### config.mk
export PLATFORM = asap7
export DESIGN_NAME = dsm_noise_shaper_flat
export DESIGN_NICKNAME = d
export VERILOG_FILES = /design/src/rtl/dsm_noise_shaper_if.sv /design/src/rtl/dsm_noise_shaper.sv /design/src/flat_wrapper.sv
export SDC_FILE = /design/constraint.sdc
export NUM_CORES = 1
export LEC_CHECK = 0
export BUFFER_PORTS_ARGS = -buffer_cell BUFx2_ASAP7_75t_R
export CAP_MARGIN = 0
export CORE_MARGIN = 1.2
export CORE_UTILIZATION = 30
export CORNER = TC
export CTS_CLUSTER_DIAMETER = 50
export DETAILED_ROUTE_END_ITERATION = 10
export PLACE_DENSITY_LB_ADDON = 0.2
export REMOVE_ABC_BUFFERS = 1
export SYNTH_ARGS = -nofsm -noshare
export SYNTH_HDL_FRONTEND = slang
export SYNTH_SLANG_ARGS = --single-unit
### constraint.sdc
# times in ps, capacitances in fF
create_clock -name clk -period 2190 [get_ports clk]
set_clock_uncertainty 10 [all_clocks]
set_input_delay 328.5 -clock clk [delete_from_list [all_inputs] [get_ports clk]]
set_output_delay 328.5 -clock clk [all_outputs]
set_load 1 [all_outputs]
### src/rtl/dsm_noise_shaper_if.sv
// Sample bus for the ternary delta-sigma noise shaper.
// The master side presents samples and control; the slave side (the shaper)
// returns the quantised symbols, the output strobe and the overflow flags.
interface dsm_noise_shaper_if #(
  parameter int IN_WIDTH = 13,
  parameter int NUM_CH   = 4
);
  logic                         clear;
  logic                         order_sel;
  logic                         in_valid;
  logic [NUM_CH*IN_WIDTH-1:0]   in_data;
  logic                         out_valid;
  logic [2*NUM_CH-1:0]          sign_out;
  logic [NUM_CH-1:0]            ovf;

  modport master (
    output clear, order_sel, in_valid, in_data,
    input  out_valid, sign_out, ovf
  );

  modport slave (
    input  clear, order_sel, in_valid, in_data,
    output out_valid, sign_out, ovf
  );
endinterface

### src/rtl/dsm_noise_shaper.sv
// Multi-channel ternary delta-sigma noise shaper.
// Each channel quantises its sample to {-1, 0, +1} and feeds the quantisation
// error back through a first-order (1-z^-1) or second-order (1-z^-1)^2 loop.
// Error state saturates symmetrically; any clamp sets a sticky ovf bit.
module dsm_noise_shaper #(
  parameter int IN_WIDTH  = 13,
  parameter int FRAC_BITS = 9,
  parameter int NUM_CH    = 4,
  parameter int ACC_WIDTH = IN_WIDTH + 3,
  parameter int THRESH    = 0
) (
  input  logic               clk,
  input  logic               rst,
  dsm_noise_shaper_if.slave  bus
);

  // v carries two guard bits so x + 2*e1 - e2 can never wrap; the error path
  // needs one more bit because the quantiser step is subtracted from v.
  localparam int VW = ACC_WIDTH + 2;
  localparam int EW = ACC_WIDTH + 3;

  localparam logic signed [VW-1:0] TH_P  = VW'(THRESH);
  localparam logic signed [VW-1:0] TH_N  = -TH_P;
  localparam logic signed [EW-1:0] Q_LSB = EW'(2 ** FRAC_BITS);
  localparam logic signed [EW-1:0] E_MAX = EW'((2 ** (ACC_WIDTH - 1)) - 1);
  localparam logic signed [EW-1:0] E_MIN = -E_MAX;

  localparam logic [1:0] Y_POS  = 2'b01;
  localparam logic [1:0] Y_ZERO = 2'b00;
  localparam logic [1:0] Y_NEG  = 2'b11;

  logic out_valid_q, out_valid_d;

  // Output strobe is a registered copy of an accepted in_valid.
  always_comb begin
    out_valid_d = bus.in_valid & ~bus.clear;
  end

  // Output strobe register.
  always_ff @(posedge clk or negedge rst) begin
    if (!rst) out_valid_q <= 1'b0;
    else      out_valid_q <= out_valid_d;
  end

  assign bus.out_valid = out_valid_q;

  for (genvar k = 0; k < NUM_CH; k++) begin : g_ch
    logic signed [ACC_WIDTH-1:0] e1_q, e1_d;
    logic signed [ACC_WIDTH-1:0] e2_q, e2_d;
    logic [1:0]                  sign_q, sign_d;
    logic                        ovf_q, ovf_d;

    logic signed [IN_WIDTH-1:0]  x_raw;
    logic signed [VW-1:0]        x_ext, e1_ext, e2_ext, v;
    logic signed [EW-1:0]        v_ext, q_step, e_full;
    logic [1:0]                  y;
    logic                        sat_hi, sat_lo;
    logic signed [ACC_WIDTH-1:0] e_sat;

    assign x_raw  = bus.in_data[k*IN_WIDTH +: IN_WIDTH];
    assign x_ext  = {{(VW-IN_WIDTH){x_raw[IN_WIDTH-1]}}, x_raw};
    assign e1_ext = {{2{e1_q[ACC_WIDTH-1]}}, e1_q};
    assign e2_ext = {{2{e2_q[ACC_WIDTH-1]}}, e2_q};

    // Loop filter sum; second order adds 2*e1 - e2.
    always_comb begin
      if (bus.order_sel) v = x_ext + (e1_ext <<< 1) - e2_ext;
      else               v = x_ext + e1_ext;
    end

    // Ternary quantiser with symmetric dead zone; v inside [-THRESH, THRESH] gives 0.
    always_comb begin
      if (v > TH_P)      y = Y_POS;
      else if (v < TH_N) y = Y_NEG;
      else               y = Y_ZERO;
    end

    // Quantisation error at full width, then symmetric clamp to the state width.
    always_comb begin
      v_ext = {v[VW-1], v};
      case (y)
        Y_POS:   q_step = Q_LSB;
        Y_NEG:   q_step = -Q_LSB;
        default: q_step = '0;
      endcase
      e_full = v_ext - q_step;
      sat_hi = e_full > E_MAX;
      sat_lo = e_full < E_MIN;
      if (sat_hi)      e_sat = E_MAX[ACC_WIDTH-1:0];
      else if (sat_lo) e_sat = E_MIN[ACC_WIDTH-1:0];
      else             e_sat = e_full[ACC_WIDTH-1:0];
    end

    // Next state: clear beats an accepted sample; otherwise hold.
    // e2 shifts in both modes so order_sel may change between samples.
    always_comb begin
      e1_d   = e1_q;
      e2_d   = e2_q;
      sign_d = sign_q;
      ovf_d  = ovf_q;
      if (bus.clear) begin
        e1_d   = '0;
        e2_d   = '0;
        sign_d = Y_ZERO;
        ovf_d  = 1'b0;
      end else if (bus.in_valid) begin
        e2_d   = e1_q;
        e1_d   = e_sat;
        sign_d = y;
        ovf_d  = ovf_q | sat_hi | sat_lo;
      end
    end

    // Per-channel state registers.
    always_ff @(posedge clk or negedge rst) begin
      if (!rst) begin
        e1_q   <= '0;
        e2_q   <= '0;
        sign_q <= Y_ZERO;
        ovf_q  <= 1'b0;
      end else begin
        e1_q   <= e1_d;
        e2_q   <= e2_d;
        sign_q <= sign_d;
        ovf_q  <= ovf_d;
      end
    end

    assign bus.sign_out[2*k +: 2] = sign_q;
    assign bus.ovf[k]             = ovf_q;
  end

endmodule

### src/flat_wrapper.sv
// flat-port wrapper written by rule: the top's interface ports become plain ports
module dsm_noise_shaper_flat 
#(
  parameter int IN_WIDTH  = 13,
  parameter int FRAC_BITS = 9,
  parameter int NUM_CH    = 4,
  parameter int ACC_WIDTH = IN_WIDTH + 3,
  parameter int THRESH    = 0
)
  (clk, rst, bus_clear, bus_order_sel, bus_in_valid, bus_in_data, bus_out_valid, bus_sign_out, bus_ovf);
  dsm_noise_shaper_if #(.IN_WIDTH(IN_WIDTH), .NUM_CH(NUM_CH)) bus_i ();
  input  logic clk;
  input  logic rst;
  input wire logic [$bits(bus_i.clear)-1:0] bus_clear;
  input wire logic [$bits(bus_i.order_sel)-1:0] bus_order_sel;
  input wire logic [$bits(bus_i.in_valid)-1:0] bus_in_valid;
  input wire logic [$bits(bus_i.in_data)-1:0] bus_in_data;
  output wire logic [$bits(bus_i.out_valid)-1:0] bus_out_valid;
  output wire logic [$bits(bus_i.sign_out)-1:0] bus_sign_out;
  output wire logic [$bits(bus_i.ovf)-1:0] bus_ovf;
  assign bus_i.clear = bus_clear;
  assign bus_i.order_sel = bus_order_sel;
  assign bus_i.in_valid = bus_in_valid;
  assign bus_i.in_data = bus_in_data;
  assign bus_out_valid = bus_i.out_valid;
  assign bus_sign_out = bus_i.sign_out;
  assign bus_ovf = bus_i.ovf;
  dsm_noise_shaper #(.IN_WIDTH(IN_WIDTH), .FRAC_BITS(FRAC_BITS), .NUM_CH(NUM_CH), .ACC_WIDTH(ACC_WIDTH), .THRESH(THRESH)) u_core (.clk(clk), .rst(rst), .bus(bus_i));
endmodule
Yosys cells after proc, flatten, opt, wreduce, memory -nomap -nowiden
Index checks and enable logic that the tools add are counted.
{"block": "word_totals", "output_inout_bits": 13, "in_bits": 57, "reg_bits": 141, "elab_cells": 124}
{"block": "classes", "magnitude_cmp": 16, "bitwise": 10, "reduce_logical": 1, "n_mux": 56, "n_eq_ne": 8, "addsub": 16}
{"cell": "two-way mux 16 bit", "count": 24}
{"cell": "case mux 19 bit (2 select lines)", "count": 4}
{"cell": "greater-than comparator 19 x 16 -> 1 bit (second input constant)", "count": 4}
{"cell": "< comparator 19 x 16 -> 1 bit (second input constant)", "count": 4}
{"cell": "subtractor 18 x 19 -> 19 bit", "count": 4}
{"cell": "adder 13 x 17 -> 18 bit", "count": 4}
{"cell": "greater-than comparator 18 x 1 -> 1 bit (second input constant)", "count": 4}
{"cell": "< comparator 18 x 1 -> 1 bit (second input constant)", "count": 4}
{"cell": "two-way mux 18 bit", "count": 4}
{"cell": "subtractor 18 x 16 -> 18 bit", "count": 4}
{"cell": "adder 13 x 16 -> 17 bit", "count": 4}
{"cell": "two-way mux 2 bit", "count": 16}
{"cell": "equality test 2 x 1 -> 1 bit (second input constant)", "count": 4}
{"cell": "equality test 2 bit (second input constant)", "count": 4}
{"cell": "two-way mux 1 bit", "count": 8}
{"cell": "OR 1 bit", "count": 8}
{"cell": "nonzero test 2 bit", "count": 1}
{"cell": "bitwise AND 1 bit", "count": 1}
{"cell": "inverter 1 bit", "count": 1}

Longest topological paths before layout
{"block": "logic_depth", "ltp_word": 14, "mapped_depth": 31}

Worst setup path before layout
Ideal clock, no wire load.
{"block": "synth_path", "path_kind": "input port to flip-flop", "start": "input bus_in_data[38]", "end": "register u_core.g_ch[2].e1_q[11]", "t_arrival_ps": 1176.9, "slack_ps": 975.4, "cell_stages": 26, "path_buffers": 2, "path_cell_list": "BUFx2 INVx1 FAx1 XOR2x2 AND3x1 AND2x2 AND3x1 AOI211x1 AO21x1 NOR2x1 INVx1 OR5x1 OR5x1 NAND2x1 INVx1 FAx1 INVx1 OR3x1 OA22x2 XNOR2x2 AND5x1 OA211x2 OR2x2 BUFx2 OR3x1 AOI22x1"}
{"block": "synth_between", "elab_chain_cells": 14, "elab_cells_between_ends": 18, "classes_between": "4 x add/sub; 4 x order compare; 2 x eq/ne; 8 x mux"}
{"item": "start, declared", "line_no": "flat_wrapper.sv:17", "rtl": "input wire logic [$bits(bus_i.in_data)-1:0] bus_in_data;"}
{"item": "adder 13 x 17 -> 18 bit", "line_no": "dsm_noise_shaper.sv:67", "rtl": "if (bus.order_sel) v = x_ext + (e1_ext <<< 1) - e2_ext;"}
{"item": "subtractor 18 x 16 -> 18 bit", "line_no": "dsm_noise_shaper.sv:67"}
{"item": "two-way mux 18 bit *", "line_no": "dsm_noise_shaper.sv:67"}
{"item": "< comparator 18 x 1 -> 1 bit", "line_no": "dsm_noise_shaper.sv:74", "rtl": "else if (v < TH_N) y = Y_NEG;"}
{"item": "two-way mux 2 bit", "line_no": "dsm_noise_shaper.sv:74"}
{"item": "two-way mux 2 bit", "line_no": "dsm_noise_shaper.sv:73", "rtl": "if (v > TH_P) y = Y_POS;"}
{"item": "equality test 2 bit / equality test 2 x 1 -> 1 bit (equally long branches)", "line_no": "dsm_noise_shaper.sv:81", "rtl": "case (y)"}
{"item": "case mux 19 bit (2 select lines)", "line_no": "dsm_noise_shaper.sv:81"}
{"item": "subtractor 18 x 19 -> 19 bit *", "line_no": "dsm_noise_shaper.sv:86", "rtl": "e_full = v_ext - q_step;"}
{"item": "< comparator 19 x 16 -> 1 bit", "line_no": "dsm_noise_shaper.sv:88", "rtl": "sat_lo = e_full < E_MIN;"}
{"item": "two-way mux 16 bit", "line_no": "dsm_noise_shaper.sv:90", "rtl": "else if (sat_lo) e_sat = E_MIN[ACC_WIDTH-1:0];"}
{"item": "two-way mux 16 bit *", "line_no": "dsm_noise_shaper.sv:89", "rtl": "if (sat_hi) e_sat = E_MAX[ACC_WIDTH-1:0];"}
{"item": "two-way mux 16 bit *", "line_no": "dsm_noise_shaper.sv:106", "rtl": "end else if (bus.in_valid) begin"}
{"item": "two-way mux 16 bit *", "line_no": "dsm_noise_shaper.sv:101", "rtl": "if (bus.clear) begin"}
{"item": "end signal, assigned", "line_no": "dsm_noise_shaper.sv:117", "rtl": "e1_q <= '0;"}
{"item": "end signal, assigned", "line_no": "dsm_noise_shaper.sv:122", "rtl": "e1_q <= e1_d;"}
{"item": "end, declared", "line_no": "dsm_noise_shaper.sv:48", "rtl": "logic signed [ACC_WIDTH-1:0] e1_q, e1_d;"}
Mark *: on every way between the ends. The rest lies on a longest branch, timed or not. The select of a mux whose other input is x is not followed.
A chain may end at the register's enable or synchronous reset.

Worst setup path after layout
{"block": "layout_path", "start": "input bus_in_data[38]", "end": "register u_core.g_ch[2].e1_q[12]"}
Same word-level chain as after synthesis.

==> impl_metrics.csv <==
group,metric,value,unit
worst_setup_path,rr_startpoint,"u_core.g_ch[2].e1_q[0]",
floorplan,ios,70,
worst_setup_path,reg2reg_depth,30,
route,first_pass_iters,4,
worst_hold_path,min-delay-start,"u_core.g_ch[2].ovf_q",
cts,postCtsSetupRepairBufs,0,
sta,fin_crit_sh,59.4,%
floorplan,start_util,30.3,%
worst_setup_path,cp_common_cell,"INVx1",
route,vias_per_cell,7.98,
global_route,grt_usage,7.75,%
worst_setup_path,required,2228,ps
sta,min_period,1302,ps
global_route,grt_util_m4,1.59,%
global_route,grt_first_pass_wirelength,10300,um
cts,clkSinkCount,141,
synthesis,ys_seq_area_share,19.9,%
route,dr.first_iter.drc_count,491,
cells_and_area,final_common_cell,"INVx1",
cts,cts_buffer_depth,2,
sta,rsz0062_at_grt,"no",
sta,relSlewSlack,32.1,%
cells_and_area,nNetsFinal,2401,
cells_and_area,area_growth,7.39,%
route,wirelength,6760,um
sta,hold_viol,0,
global_route,first_global_vias,18500,
run,maxCapViolCount,0,
floorplan,die_y,32.3,um
route,vias,20300,
worst_setup_path,reg2reg_to,"u_core.g_ch[2].e1_q[12]",
cts,path_clk_slew,13,ps
route,drc,0,
synthesis,syn_area,269,sq um
worst_setup_path,worstPathBufferInverterCount,5,
floorplan,die_area,0.00105,sq mm
synthesis,synth_cell_types,46,
pwr,power.leakage,0.189,uW
cts,cts_root_buf,"BUFx8",
pwr,power_density,4060,mW/mm^2
run_status,status,"completed",
placed_design,dp_hpwl,5060,um
worst_setup_path,critPathCaptureType,"register",
synthesis,syn_avg_cell_area,0.127,sq um
cts,ctsResizeCount,0,
sta,max_slew.worst_pin.slew,217,ps
pwr,peakVddDrop,1030,uV
global_route,grt_max_degree,93,
worst_setup_path,arrival,1340,ps
sta,hold_slack,47.5,ps
synthesis,synth.ff_latch_count,141,
global_route,top_usage_layer,"M2",
sta,setup_tns,0,ps
global_route,use_m2,18.8,%
cts,clk_latency,84,ps
worst_setup_path,start_kind,"primary input",
worst_setup_path,cpPeakStageDelay,121,ps
global_route,grt-ovfl-total,0,
cells_and_area,drive_above_1_share,35.9,%
sta,max_clock_freq,0.768,GHz
worst_setup_path,critPathTopFamily,"simple AND/OR/NAND/NOR gates",
worst_hold_path,hold_depth,1,
global_route,grtUsagem3,15.7,%
cts,htreeDepth,4,
floorplan,fp.dieW,32.3,um
cts,hold_buffers,0,
cts,cts_tree,"done",
cts,cts_buffers,17,
route,wl_per_cell,2.65,um
synthesis,synthArstFlopShare,100,%
synthesis,synthFlopType,"DFFASRHQNx1",
worst_hold_path,hp-class,"register to register",
floorplan,core_area,887,sq um
synthesis,yosysTopAreaCellShare,19.9,%
synthesis,synth.area.top_cells,"DFFASRHQNx1 (20%), XNOR2x2 (7.8%), FAx1 (6.3%)",
worst_setup_path,startpoint,"bus_in_data[38]",
worst_setup_path,rrSetupSlack,1093,ps
synthesis,post-synth-top-area-cell,"DFFASRHQNx1",
worst_setup_path,path_max_fanout,15,
synthesis,yosysWarnings,1,
sta,slew_violations,0,
placed_design,port_buffers,69,
worst_hold_path,holdPathEnd,"u_core.g_ch[2].ovf_q",
worst_setup_path,cpMaxStageDelayCell,"FAx1",
worst_setup_path,worstSetupPathType,"primary input to register",
sta,finalSetupViolCount,0,
route,ant_nets,0,
cells_and_area,antennaDiodeCount,0,
placed_design,gp_congestion,0.570,
floorplan,num_rows,110,
cells_and_area,final_cell_mix,"INVx1 (233), NAND2x1 (161), AO21x1 (155)",
synthesis,synth_cells,2122,
[stage by stage]
step | total power [uW] | setup slack (ps) | cells | utilization (%) | instance area, sq um
3_5_place_dp | 1070 | 833 | 2518 | 31.8 | 282
3_3_place_gp | 1060 | 848 | 2518 | 31.8 | 282
5_1_grt | 1220 | 859 | 2550 | 32.5 | 289
2_1_floorplan | 957 | 903 | 2163 | - | 267
4_1_cts | 1170 | 904 | 2550 | 32.5 | 289
6_report | 1170 | 888 | 2550 | 32.5 | 289
[power by group]
| group | internal, uW | total [uW] | switching [uW] |
|---|---|---|---|
| clock network | 60.9 | 99.8 | 38.9 |
| logic | 462 | 948 | 487 |
| registers | 87.9 | 123 | 34.8 |
| total | 610 | 1170 | 560 |
[registers in the layout, summed over array words and instances, names as in the netlist]
register and flops:
u_core.g_ch.ovf_q 4, u_core.g_ch.e1_q 64, u_core.g_ch.sign_q 8, u_core.g_ch.e2_q 64, u_core.bus.out_valid 1
[cell type report]
type                            count  area (sq um)
Multi-Input combinational cell   1643           197
Fill cell                        4299           598
Tie cell                          141          6.17
Sequential cell                   141          53.5
Clock buffer                       24          6.25
Tap cell                          276          8.05
Clock inverter                      8         0.685
Inverter                          238          10.5
Timing Repair Buffer               79          6.21
[per-layer routing]
metal	share of wire (%)	routed length, um
M3	49	3330
M7	0	0
M5	2.2	150
M4	6.0	405
M2	42	2870
M6	0	0
[Yosys cell counts, types with 3 or more instances]
| cell type | count |
|---|---|
| INVx1 | 235 |
| NAND2x1 | 161 |
| AO21x1 | 155 |
| DFFASRHQNx1 | 141 |
| XNOR2x2 | 131 |
| AND2x2 | 128 |
| OA211x2 | 121 |
| BUFx2 | 91 |
| FAx1 | 83 |
| AND3x1 | 77 |
| XOR2x2 | 77 |
| OA21x2 | 75 |
| OR3x1 | 65 |
| MAJx2 | 63 |
| OR2x2 | 63 |
| NOR2x1 | 53 |
| AO22x1 | 40 |
| AOI21x1 | 34 |
| OAI21x1 | 34 |
| AO221x1 | 33 |
| AND4x1 | 27 |
| AOI211x1 | 24 |
| AO32x1 | 23 |
| AOI22x1 | 21 |
| NOR3x1 | 21 |
| NAND3x1 | 18 |
| OR4x1 | 17 |
| OAI22x1 | 16 |
| AND5x1 | 14 |
| AOI221x1 | 14 |
| OR5x1 | 11 |
| AO31x2 | 9 |
| OA31x2 | 9 |
| AO211x2 | 6 |
| OA22x2 | 6 |
| BUFx3 | 5 |
| OA221x2 | 4 |
| AO21x2 | 3 |
| AO222x2 | 3 |
| BUFx6f | 3 |
| INVx2 | 3 |
[worst reg2reg max path, delay by kind of cell, from the launching register on]
family	cells	stage delay, ps
flops	1	68
simple gates	11	401
compound gates	9	251
xor+xnor	1	29
fa+ha+maj	4	126
buf+inv	5	184
[worst max-delay path by stage]
stage	to	cells after the start	slack (ps)
after floorplan	u_core.g_ch[2].e1_q[12]	20	903
after global routing	u_core.g_ch[2].e1_q[3]	25	859
after CTS	u_core.g_ch[2].e1_q[3]	25	904
after global placement	u_core.g_ch[2].e1_q[12]	25	848
final	u_core.g_ch[2].e1_q[12]	25	888
after detailed placement	u_core.g_ch[2].e1_q[12]	25	833
[cell families (layout without fill, tap and decap cells)]
kind of cell / Yosys count / in the layout / synth area share, %
simple gates: 658 / 658 / 23.1
compound gates: 630 / 630 / 28.5
buf+inv: 337 / 349 / 6.68
xor+xnor: 209 / 209 / 12.5
fa+ha+maj: 146 / 146 / 9.38
flops: 141 / 141 / 19.9
other cells: 1 / 141 / 0.0163
Note: power is estimated with default switching activity, not from simulation.
